--- src/rtl/mem_access_arbiter.sv ---
// Front end of the main memory: round-robin arbitration between the fetch and data
// requesters, one access at a time on the enable/finish handshake, with a finish watchdog.
module mem_access_arbiter #(
  parameter int ADDR_W     = 12,
  parameter int DATA_W     = 31,
  parameter int TIMEOUT    = 15,
  parameter bit DATA_FIRST = 1'b1
) (
  input  logic              clk,
  input  logic              resetn,
  input  logic              if_req,
  input  logic [ADDR_W-1:0] if_addr,
  output logic              if_ack,
  output logic [DATA_W-1:0] if_rdata,
  input  logic              d_req,
  input  logic              d_we,
  input  logic [ADDR_W-1:0] d_addr,
  input  logic [DATA_W-1:0] d_wdata,
  output logic              d_ack,
  output logic [DATA_W-1:0] d_rdata,
  output logic              mem_write_enable,
  output logic              mem_read_enable,
  output logic [ADDR_W-1:0] mem_addr,
  output logic [DATA_W-1:0] mem_write_data,
  input  logic              mem_finish,
  input  logic [DATA_W-1:0] mem_read_data,
  output logic              timeout_err
);

  localparam int CNT_W = $clog2(TIMEOUT + 1);

  typedef enum logic [1:0] {IDLE, ACCESS, CAPTURE, RESP} state_t;

  state_t           state;
  logic             port_d;   // 1 = current access belongs to the data port
  logic             we_r;
  logic             pref_d;   // round-robin pointer: data port wins the next tie
  logic [CNT_W-1:0] cnt;
  logic             grant_d;

  always_comb begin
    grant_d = d_req & (~if_req | pref_d);
  end

  always_ff @(posedge clk or negedge resetn) begin
    if (!resetn) begin
      state            <= IDLE;
      port_d           <= 1'b0;
      we_r             <= 1'b0;
      pref_d           <= DATA_FIRST;
      cnt              <= '0;
      if_ack           <= 1'b0;
      d_ack            <= 1'b0;
      if_rdata         <= '0;
      d_rdata          <= '0;
      mem_write_enable <= 1'b0;
      mem_read_enable  <= 1'b0;
      mem_addr         <= '0;
      mem_write_data   <= '0;
      timeout_err      <= 1'b0;
    end else begin
      case (state)
        // Grant: the loser of the last tie wins this one; the pointer moves on every grant.
        IDLE: begin
          if (if_req | d_req) begin
            state            <= ACCESS;
            port_d           <= grant_d;
            pref_d           <= ~grant_d;
            we_r             <= grant_d & d_we;
            mem_addr         <= grant_d ? d_addr : if_addr;
            if (grant_d & d_we) begin
              mem_write_data <= d_wdata;
            end
            mem_write_enable <= grant_d & d_we;
            mem_read_enable  <= ~(grant_d & d_we);
            cnt              <= '0;
          end
        end
        // Enables stay up through the finish cycle; the watchdog aborts straight to RESP.
        ACCESS: begin
          cnt <= cnt + CNT_W'(1);
          if (mem_finish) begin
            state            <= CAPTURE;
            mem_write_enable <= 1'b0;
            mem_read_enable  <= 1'b0;
          end else if (cnt == CNT_W'(TIMEOUT - 1)) begin
            state            <= RESP;
            mem_write_enable <= 1'b0;
            mem_read_enable  <= 1'b0;
            timeout_err      <= 1'b1;
            if (port_d) begin
              d_ack  <= 1'b1;
            end else begin
              if_ack <= 1'b1;
            end
          end
        end
        // Memory read word is valid the cycle after finish.
        CAPTURE: begin
          state <= RESP;
          if (port_d) begin
            d_ack <= 1'b1;
            if (!we_r) begin
              d_rdata <= mem_read_data;
            end
          end else begin
            if_ack   <= 1'b1;
            if_rdata <= mem_read_data;
          end
        end
        RESP: begin
          state  <= IDLE;
          if_ack <= 1'b0;
          d_ack  <= 1'b0;
          cnt    <= '0;
        end
        default: state <= IDLE;
      endcase
    end
  end

endmodule
--- config.mk ---
export PLATFORM = ihp-sg13g2
export DESIGN_NAME = mem_access_arbiter
export DESIGN_NICKNAME = d
export VERILOG_FILES = /design/src/rtl/mem_access_arbiter.sv
export SDC_FILE = /design/constraint.sdc
export NUM_CORES = 1
export LEC_CHECK = 0
export ABC_AREA = 1
export BUFFER_PORTS_ARGS = -buffer_cell sg13g2_buf_2
export CAP_MARGIN = 20
export CORE_UTILIZATION = 45
export DETAILED_ROUTE_END_ITERATION = 8
export PLACE_DENSITY = 0.78
export SLEW_MARGIN = 10
export SYNTH_ARGS = -nofsm -noshare
export SYNTH_HDL_FRONTEND = slang
export SYNTH_SLANG_ARGS = --single-unit
--- constraint.sdc ---
create_clock -name clk -period 0.8 [get_ports clk]
set_input_delay 0.16 -clock clk [delete_from_list [all_inputs] [get_ports clk]]
set_output_delay 0.16 -clock clk [all_outputs]
set_load 0.02 [all_outputs]
Yosys cells after proc, flatten, opt, wreduce, memory -nomap -nowiden. Index checks and enable logic that the tools add are counted. W data, S select, Z words.

Add/sub/neg operators: 1. Eq/ne operators: 8. Muxes and demuxes: 21. Bitwise logic cells: 10. Reductions and logical operators: 13.

Operators with widths (count): $reduce_and A3 Y1 (5); $mux W12 (1); $pmux W4 S3 (1); $mux W1 (10); $pmux W2 S4 (1); $reduce_and A2 Y1 (4); $mux W2 (3); $ne A2 B2 Y1 const B (3); $not A1 Y1 (6); $pmux W1 S3 (2); $reduce_bool A3 Y1 (2); $add A4 B1 Y4 const B (1); $eq A2 B2 Y1 const B (2); $eq A4 B4 Y1 const B (1); $mux W4 (1); $pmux W1 S2 (2); $ne A3 B3 Y1 const B (1); $and A1 B1 Y1 (2); $eq A2 B1 Y1 const B (1); $logic_not A2 Y1 (1); $or A1 B1 Y1 (2); $reduce_bool A2 Y1 (1).

Register bits after elaboration: 119.

Logic depth before layout (Yosys ltp). Gate-level depths: netlist (run 1).

Word-level depth: 7. Depth in mapped cells: 8.

Worst setup path before layout (run 1). OpenSTA, ideal clock, no wires.

Path kind: register -> register. Start point: register state[1]. End point: register if_rdata[0]. Arrival: 0.673 ns. Data required time: 0.672 ns. Setup slack: -0.001 ns. Stages on the path, launching flop included: 7. Path through: dfrbpq_1 > inv_2 > nor2_2 > nand2_1 > buf_2 > buf_2 > o21ai_1.

Longest elaborated chain between the ends: 2.

RTL lines: start: declaration (line 34) `state_t state;`; start signal: assignment (line 47) `state <= IDLE;`; start signal: assignment (line 66) `state <= ACCESS;`; start signal: assignment (line 83) `state <= CAPTURE;`; $eq A2 B2 Y1 (line 62) `case (state)`; $reduce_and A2 Y1 (no line); end signal: assignment (line 108) `if_rdata <= mem_read_data;`; end: declaration (line 14) `output logic [DATA_W-1:0] if_rdata,`.

No other way between the ends. A chain may end at the register's enable or synchronous reset.

Final worst setup path (run 1).
Start point: register state[1]. End point: register d_rdata[11].

Longest elaborated chain between the ends: 2.

RTL lines: $eq A2 B2 Y1 (line 62); $reduce_and A3 Y1 (no line); end signal: assignment (line 104) `d_rdata <= mem_read_data;`; end: declaration (line 20) `output logic [DATA_W-1:0] d_rdata,`.

No other way between the ends.

==> results.cfg, run 1 <==
[logic_synthesis]
syn-cell-area_mm2 = 0.009016
synthCells = 514
ys.warnings.count = 1
avgSynthCellArea_um2 = 17.54
yosysSeqAreaShare_pct = 64.66
post-synth-top-area-fraction_pct = 64.66
ys_seq_elements = 119
synth_fp_nets = 606
ys_types = 21
ys_top_cells_by_area = dfrbpq_1 (65%), o21ai_1 (10%), nand2_1 (10%)
yosysTopAreaCell = dfrbpq_1

[clock_network]
htree_num_levels = 5
cts.sinks = 119
cts_tree = done
root_buffer = buf_8
numCtsBuffers = 49
clk_latency_ps = 370
path_clk_slew_ps = 30
cts_buffer_depth = 3

[hold_path]
hold_class = input port to flip-flop
holdCritStartpoint = mem_read_data[27]
holdPathEnd = if_rdata[27]
hold_depth = 3

[power]
p_leak_nw = 370.2
powerDensity_mw_per_mm2 = 2075
power_mw = 39.02
peakVddDrop_mv = 34.72

[die]
n_tap_cell = 0
fp-row-count = 37
die_h_um = 176.5
die_w_um = 176.5
die_area_mm2 = 0.03117
pin_count = 202
core_region_area_mm2 = 0.01974
initial_core_util_pct = 45.68

[sta]
setup_viol = 181
tightest_slew_ps = 232.1
fanout_violations = 1
max_freq_ghz = 0.9029
max-slew-margin-rel_pct = 90.74
finalClockSkew_ps = 6.763
rsz0062_at_grt = true
fin_crit_sh_pct = 138.4
fin_crit_ps = 1108
setup_tns_ps = -23160
slew_violations = 0
layout_setup_ws_ps = -307.5
final_hold_viol_count = 0

[run]
max-cap-violations = 0

[final_layout]
synthToLayoutAreaGrowth_pct = 108.6
utilization_pct = 95.27
antenna_cells = 0
final_area_mm2 = 0.01880
layout-drive-gt1-share_pct = 46.51
fin_nets = 1158
final_cells = 1073

[setup_path]
critPathKind = flip-flop to flip-flop
cp.arrival_ps = 1320
rr_endpoint = d_rdata[11]
crit_fanout = 6
r2r_slack_ps = -310
r2r-start = state[1]
cp.required_ps = 1020
critPathLaunchType = flip-flop
endpoint_kind = flip-flop
worstRegToRegCells = 8

[routing]
wl_per_cell_um = 38.11
wl_mm = 40.89
vias = 6899
viasPerCell = 6.430
drt-pass1-iter-count = 5
ant_nets = 0
drtIter0Drc = 769
drc = 0

[global_routing]
grt_pass1_wl_mm = 47.84
first_global_vias = 5858
overflow = 0
grt_usage_pct = 14.11
antenna_found_initial = 0
grt_start_max_net_pins = 17

[status]
status = finished with violations
violations = fanout limit, setup timing

[placement]
dpl.cell_count = 782
gp_congestion = 0.5807
io_buffer_count = 201
hpwl_mm = 16.69
place_area_mm2 = 0.01158
## flip-flops by register name, summed over array words and instances (netlist names)
signal	flops
if_ack	1
mem_addr	12
d_ack	1
cnt	4
mem_write_enable	1
timeout_err	1
mem_read_enable	1
we_r	1
state	2
if_rdata	31
pref_d	1
port_d	1
mem_write_data	31
d_rdata	31
## timing repair
item,4_1_cts,5_1_grt
setup endpoints to repair,227,229
hold endpoints to repair,87,0
pin swaps,26,43
resized for setup,302,83
hold buffers,80,0
setup buffers,80,83
## Yosys cell counts (all sizes together)
cell type and count:
a22oi 14, nor2 6, nand3 6, nand2b 1, nand2 129, nor3 1
a21oi 14, a21o 2, o21ai 103, buf 26, dfrbpq 119, inv 90
xnor2 1, nor2b 2
## logic make-up (layout without fill, tap and decap cells)
| logic type | after synthesis | after routing | share of synthesized area, % |
|---|---|---|---|
| and+or+nand+nor | 145 | 145 | 12.08 |
| DFF | 119 | 119 | 64.66 |
| xor gates and xnor gates | 1 | 1 | 0.1610 |
| buffers and inverters | 116 | 675 | 9.359 |
| AOI/OAI and AO/OA | 133 | 133 | 13.74 |
## per-stage QoR
stage / hold WS (ps) / setup WS, ps
6_report: 30.48 / -307.5
5_1_grt: 15.47 / -346.2
4_1_cts: -1.342 / -105.8
3_5_place_dp: 276.2 / -147.5
3_3_place_gp: 273.5 / -85.61
2_1_floorplan: 257.0 / 10.97
## final cells by class
| class | instances | area [um2] |
|---|---|---|
| inverters | 90 | 508.0 |
| multi-input cells | 279 | 2538 |
| clock buffers | 49 | 1504 |
| flip-flops and latches | 119 | 6031 |
| clock inverters | 9 | 48.99 |
| fillers | 313 | 934.4 |
| repair buffers | 527 | 8172 |
## placed cells by master, fill, tap and decap left out, types with 2 or more instances in the layout
cell type	Yosys	layout
o21ai_1	103	103
nand3_1	6	6
inv_2	1	3
nor2b_2	1	2
nand2_2	2	31
a22oi_1	14	14
dlygate4sd3_1	0	80
nor2_2	2	3
inv_1	89	95
dfrbpq_2	0	111
a21o_1	2	2
nor2_1	4	3
dfrbpq_1	119	8
nand2_1	127	98
buf_1	1	163
buf_16	0	41
buf_8	4	183
a21oi_2	0	14
buf_4	11	4
buf_2	10	105
## worst max path at each step
stage                  start            endpoint  slack, ps  cells after the start
floorplan           state[0]        mem_addr[10]         10                      6
global placement      if_req   mem_write_data[8]        -90                      8
detailed placement    if_req  mem_write_data[13]       -150                      8
CTS                 state[1]        if_rdata[27]       -110                      7
global route        state[1]  mem_write_data[19]       -350                      7
finish              state[1]         d_rdata[11]       -310                      8
## routing by layer
layer   vias to the layer above  track usage [%]  routed length, um
Metal5                        -                0                 35
Metal4                       11            1.991               5781
Metal3                      615            15.15              12930
Metal2                     3425            42.88              22150
Metal1                     2848                -                  -
## critical path, stage by stage, from the launching register on
cell and delay [ps]:
dfrbpq_2 200, inv_2 40, nor2_2 70, nand3_1 130, buf_8 120, buf_16 80
buf_1 90, buf_8 90, o21ai_1 120
## where the power goes
| group | total (mW) | internal, mW | switching, mW |
|---|---|---|---|
| Clock | 8.73 | 5.96 | 2.77 |
| Sequential | 14.3 | 12.5 | 1.84 |
| Combinational | 16.0 | 9.18 | 6.81 |
Note: power is estimated with default switching activity, not from simulation.
==> inputs of run 2 (changes only) <==
--- a/config.mk
+++ b/config.mk
@@ -8,9 +8,9 @@
 export ABC_AREA = 1
 export BUFFER_PORTS_ARGS = -buffer_cell sg13g2_buf_2
 export CAP_MARGIN = 20
-export CORE_UTILIZATION = 45
+export CORE_UTILIZATION = 54
 export DETAILED_ROUTE_END_ITERATION = 8
-export PLACE_DENSITY = 0.78
+export PLACE_DENSITY = 0.88
 export SLEW_MARGIN = 10
 export SYNTH_ARGS = -nofsm -noshare
 export SYNTH_HDL_FRONTEND = slang
==> constraint.sdc (replaced) <==
create_clock -name clk -period 1.4 [get_ports clk]
set_input_delay 0.28 -clock clk [delete_from_list [all_inputs] [get_ports clk]]
set_output_delay 0.28 -clock clk [all_outputs]
set_load 0.02 [all_outputs]
==> run 2 against run 1 <==
Against the previous run:
- the run ends with fanout limit unresolved
- total power shrank 64%
- clock power decreased by 69%
- global-route usage shrank 3.8 points
- critical path depth did not move
- die area fell by 13%
- maximum frequency decreased by 2.0%
- clock skew up 5.1 ps
- first-iteration DRC count fell by 57%
- via count down 35%
==> results.cfg, run 2 (synthesis results as in run 1) <==
[power]
p_leak_nw = 345.8
powerDensity_mw_per_mm2 = 1173
peakVddDrop_mv = 16.84

[setup_path]
crit_fanout = 7
max_stage_delay_ps = 250
critical-path-slowest-cell = dfrbpq_1
critPathKind = flip-flop to flip-flop
worst-path-stages = 8
critPathLaunchType = flip-flop
critPathTopFamily = buffers and inverters
cp.required_ps = 1690
endpoint_kind = flip-flop
crit_top_cell = buf_1
crit_chain = inv_2 > nor2_2 > nand3_1 > buf_4 > buf_1 > buf_1 > nand2_1 > o21ai_1
worstRegToRegCells = 8
crit_buf_inv = 4
cp.arrival_ps = 1420
r2r_slack_ps = 270

[run]
max-cap-violations = 0

[die]
die_h_um = 164.2
fp-row-count = 33
die_area_mm2 = 0.02696
n_tap_cell = 0
initial_core_util_pct = 56.18
pin_count = 202
core_region_area_mm2 = 0.01605
die_w_um = 164.2

[clock_network]
cts.sinks = 119
path_clk_slew_ps = 40
cts_resized = 0
numCtsBuffers = 49
htree_num_levels = 5
clk_latency_ps = 420
root_buffer = buf_4
cts_buffer_depth = 3
cts_tree = done

[sta]
fanout_violations = 1
slew_violations = 0
max-slew-margin-rel_pct = 90.19
rsz0062_at_grt = false
fin_crit_ps = 1131
final_hold_viol_count = 0
setup_tns_ps = 0
fin_crit_sh_pct = 80.76
max_freq_ghz = 0.8844
hold_slack_ps = 30.55
tightest_slew_ps = 246.0
finalClockSkew_ps = 11.91
setup_viol = 0

[hold_path]
hold_depth = 3
hold_class = input port to flip-flop

[final_layout]
layout-drive-gt1-share_pct = 32.80
synthToLayoutAreaGrowth_pct = 32.20
antenna_cells = 0
multiInputGateArea_mm2 = 0.002342
regArea_mm2 = 0.005830
final_area_mm2 = 0.01192
filler_cell_count = 716
layout_commonest_cell = buf_2
fin_nets = 896
mostFrequentLayoutCells = buf_2 (208), nand2_1 (127), dfrbpq_1 (119), o21ai_1 (103), inv_1 (98)
largestRegisters = d_rdata (31), if_rdata (31), mem_write_data (31)

[routing]
ant_nets = 0
wl_mm = 20.79
vias = 4477
drc = 0
viasPerCell = 5.520
wl_per_cell_um = 25.64
drtIter0Drc = 327
drt-pass1-iter-count = 4

[placement]
hpwl_mm = 16.31
gp_congestion = 0.5742
io_buffer_count = 201
place_area_mm2 = 0.01096

[global_routing]
first_global_vias = 4582
antenna_found_initial = 0
grt_usage_pct = 10.33
overflow = 0
grt_start_max_net_pins = 17
grt_pass1_wl_mm = 31.46

[status]
status = finished with violations
violations = fanout limit
## run 2: cell count changes in the layout (fill, tap and decap cells not counted), moves of 29 or more
cell           before  now
buf_1             163   51
buf_16             41    0
buf_2             105  208
buf_4               4   36
buf_8             183   16
dfrbpq_1            8  119
dfrbpq_2          111    0
dlygate4sd3_1      80    3
nand2_1            98  127
nand2_2            31    2
## run 2: area by class of cell
type | count | share of cell area (%)
flip-flops and latches | 119 | 48.91
repair buffers | 265 | 19.71
multi-input cells | 279 | 19.65
clock buffers | 49 | 7.185
inverters | 90 | 4.125
clock inverters | 9 | 0.4110
## run 2: per-stage QoR
step | instances | power (mW) | setup WS [ps] | util [%]
5_1_grt | 811 | 14.66 | 189.8 | 74.28
3_5_place_dp | 750 | 11.28 | 216.0 | 68.33
4_1_cts | 808 | 14.03 | 274.2 | 73.97
6_report | 811 | 13.97 | 269.3 | 74.28
3_3_place_gp | 750 | 11.07 | 256.7 | 68.33
2_1_floorplan | 514 | 9.487 | 505.0 | -
## run 2: per-layer routing
metal   global-route usage (%)  wire, um  part of all wire [%]
Metal4                 0.06805       615                   3.0
Metal2                   29.23     12390                    60
Metal3                   13.77      7787                    37
Metal5                       0         0                     0
## run 2: final timing paths
check	from	to
worst min-delay path	d_wdata[6]	mem_write_data[6]
worst min register to register	timeout_err	timeout_err
worst max register to register	state[1]	d_rdata[24]
max in group asynchronous	resetn	d_rdata[9]
worst max-delay path	state[1]	d_rdata[24]
min in group asynchronous	resetn	d_rdata[22]
## run 2: report_power, final
group          internal [mW]  switching (mW)
clock                   1.71            1.02
combinational           1.44            2.37
sequential              6.82           0.607
## run 2: worst min-delay path, delay by kind of cell
kind	cells	cell delay, ps
AO/OA/AOI/OAI	1	50
buffers and inverters	2	90
## run 2: what timing repair did
item	in CTS	in global routing
setup buffers	0	0
hold buffers	0	3
hold endpoints to repair	0	3
==> inputs of run 3 (changes only) <==
--- a/config.mk
+++ b/config.mk
@@ -8,9 +8,9 @@
 export ABC_AREA = 1
 export BUFFER_PORTS_ARGS = -buffer_cell sg13g2_buf_2
 export CAP_MARGIN = 20
-export CORE_UTILIZATION = 54
+export CORE_UTILIZATION = 45
 export DETAILED_ROUTE_END_ITERATION = 8
-export PLACE_DENSITY = 0.88
+export PLACE_DENSITY = 0.78
 export SLEW_MARGIN = 10
 export SYNTH_ARGS = -nofsm -noshare
 export SYNTH_HDL_FRONTEND = slang
==> constraint.sdc (replaced) <==
create_clock -name clk -period 0.9 [get_ports clk]
set_input_delay 0.18 -clock clk [delete_from_list [all_inputs] [get_ports clk]]
set_output_delay 0.18 -clock clk [all_outputs]
set_load 0.02 [all_outputs]
==> run 3 against run 2 <==
Against the previous run:
- the flow finishes with violations (fanout limit, setup timing)
- worst hold slack got worse by 20 ps
- routed wire length grew 12%
- cell area rose by 23%
- critical endpoint unchanged
==> results.cfg, run 3 (synthesis results as in run 1) <==
[status]
status = finished with violations
violations = fanout limit, setup timing

[sta]
hold_slack_ps = 10.63
fin_crit_ps = 994.7
setup_viol = 83
max-slew-margin-rel_pct = 91.20
fin_crit_sh_pct = 110.5
fanout_violations = 1
rsz0062_at_grt = true
tightest_slew_ps = 220.7
layout_setup_ws_ps = -94.72
slew_violations = 0
finalClockSkew_ps = 4.345
final_hold_viol_count = 0
max_freq_ghz = 1.005

[routing]
drc = 0
wl_per_cell_um = 26.11
viasPerCell = 5.353
ant_nets = 0
drt-pass1-iter-count = 4
vias = 4786
drtIter0Drc = 217
wl_mm = 23.34

[setup_path]
critPathLaunchType = flip-flop
r2r-start = state[1]
r2r_slack_ps = -90
cp.arrival_ps = 1210
rr_endpoint = d_rdata[24]
cp.required_ps = 1110
startpoint = state[1]
critPathKind = flip-flop to flip-flop
crit_path_end = d_rdata[24]
crit_fanout = 8
worstRegToRegCells = 7
endpoint_kind = flip-flop

[power]
sequentialPowerShare_pct = 43.6
p_clk_share_pct = 27.6
p_sw_share_pct = 26.89
p_leak_nw = 482.9
power_mw = 26.64
pwr-share-comb_pct = 28.8
power.switching_mw = 7.164
internal_power_mw = 19.48
powerDensity_mw_per_mm2 = 1817
peakVddDrop_mv = 33.01

[die]
die_w_um = 176.5
n_tap_cell = 0
die_h_um = 176.5
pin_count = 202
core_region_area_mm2 = 0.01974
fp-row-count = 37
initial_core_util_pct = 45.68
die_area_mm2 = 0.03117

[final_layout]
layout_commonest_cell = buf_2
layout-drive-gt1-share_pct = 40.16
largestRegisters = d_rdata (31), if_rdata (31), mem_write_data (31)
antenna_cells = 0
mostFrequentLayoutCells = buf_2 (212), nand2_1 (116), dfrbpq_1 (116), o21ai_1 (103), inv_1 (94)
synthToLayoutAreaGrowth_pct = 62.63
fin_nets = 979
final_cells = 894

[clock_network]
root_buffer = buf_8
path_clk_slew_ps = 30
cts_tree = done
cts.sinks = 119
htree_num_levels = 5
clk_latency_ps = 360
numCtsBuffers = 49
cts_buffer_depth = 3

[global_routing]
overflow = 0
first_global_vias = 4819
grt_start_max_net_pins = 17
antenna_found_initial = 0
grt_pass1_wl_mm = 33.60
grt_usage_pct = 9.490

[hold_path]
hold_class = input port to flip-flop
holdCritStartpoint = d_wdata[6]

[run]
max-cap-violations = 0

[placement]
hpwl_mm = 16.02
dpl.cell_count = 777
io_buffer_count = 201
gp_congestion = 0.5545
dpl_worst_slack_ps = -48.04
## run 3: cell types whose count changed in the layout (fill, tap and decap cells not counted), sizes merged
cell,previous run,this run
buf,311,354
dlygate4sd3,3,43
## run 3: through the flow
stage	cell area, um2	utilization, %	TNS (ps)
after floorplan	9016	-	0
after global placement	11540	58.48	-260.3
after detailed placement	11540	58.48	-1359
after CTS	13910	70.45	-267.8
after global routing	14660	74.29	-8330
final	14660	74.29	-1489
## run 3: power groups by stage
| stage | Sequential, mW | Clock [mW] | Combinational [mW] |
|---|---|---|---|
| finish | 11.6 | 7.35 | 7.69 |
| global route | 11.8 | 7.67 | 8.26 |
| CTS | 11.5 | 7.36 | 6.75 |
| detailed placement | 11.6 | 0 | 6.42 |
| global placement | 11.5 | 0 | 6.19 |
| floorplan | 12.7 | 0 | 2.09 |
## run 3: area by class of cell
cell class	instances	area, um2
multi-input cells	279	2464
repair buffers	348	4311
clock buffers	49	1504
clock inverters	9	48.99
flip-flops and latches	119	5835
fillers	776	5075
inverters	90	499.0
## run 3: worst min path at each step
stage	depth (start not counted)	slack [ps]	endpoint
floorplan	0	280	cnt[0]
global placement	2	280	mem_write_data[18]
detailed placement	2	280	if_ack
CTS	3	0.9	d_rdata[16]
global route	3	2	mem_addr[4]
finish	3	10	mem_write_data[6]
## run 3: critical path, stage by stage (launching register included)
cell and delay, ps:
dfrbpq_2 200, inv_2 40, nor2_2 70, nand3_1 110, buf_8 130, buf_8 90
buf_8 80, o21ai_1 120
## run 3: metal layers
| metal | share of wire, % | global-route usage, % | up-vias | wire [um] |
|---|---|---|---|---|
| Metal1 | - | - | 2481 | - |
| Metal2 | 60 | 26.37 | 2180 | 13890 |
| Metal3 | 37 | 13.12 | 123 | 8618 |
| Metal4 | 3.6 | 0 | 2 | 834 |
| Metal5 | 0 | 0 | - | 0 |
## run 3: timing repair
item,4_1_cts,5_1_grt
pin swaps,6,24
gates resized for setup,21,78
hold endpoints to repair,39,4
cloned,0,0
setup buffers,4,14
hold buffers,39,4
endpoints found under the setup margin,19,82
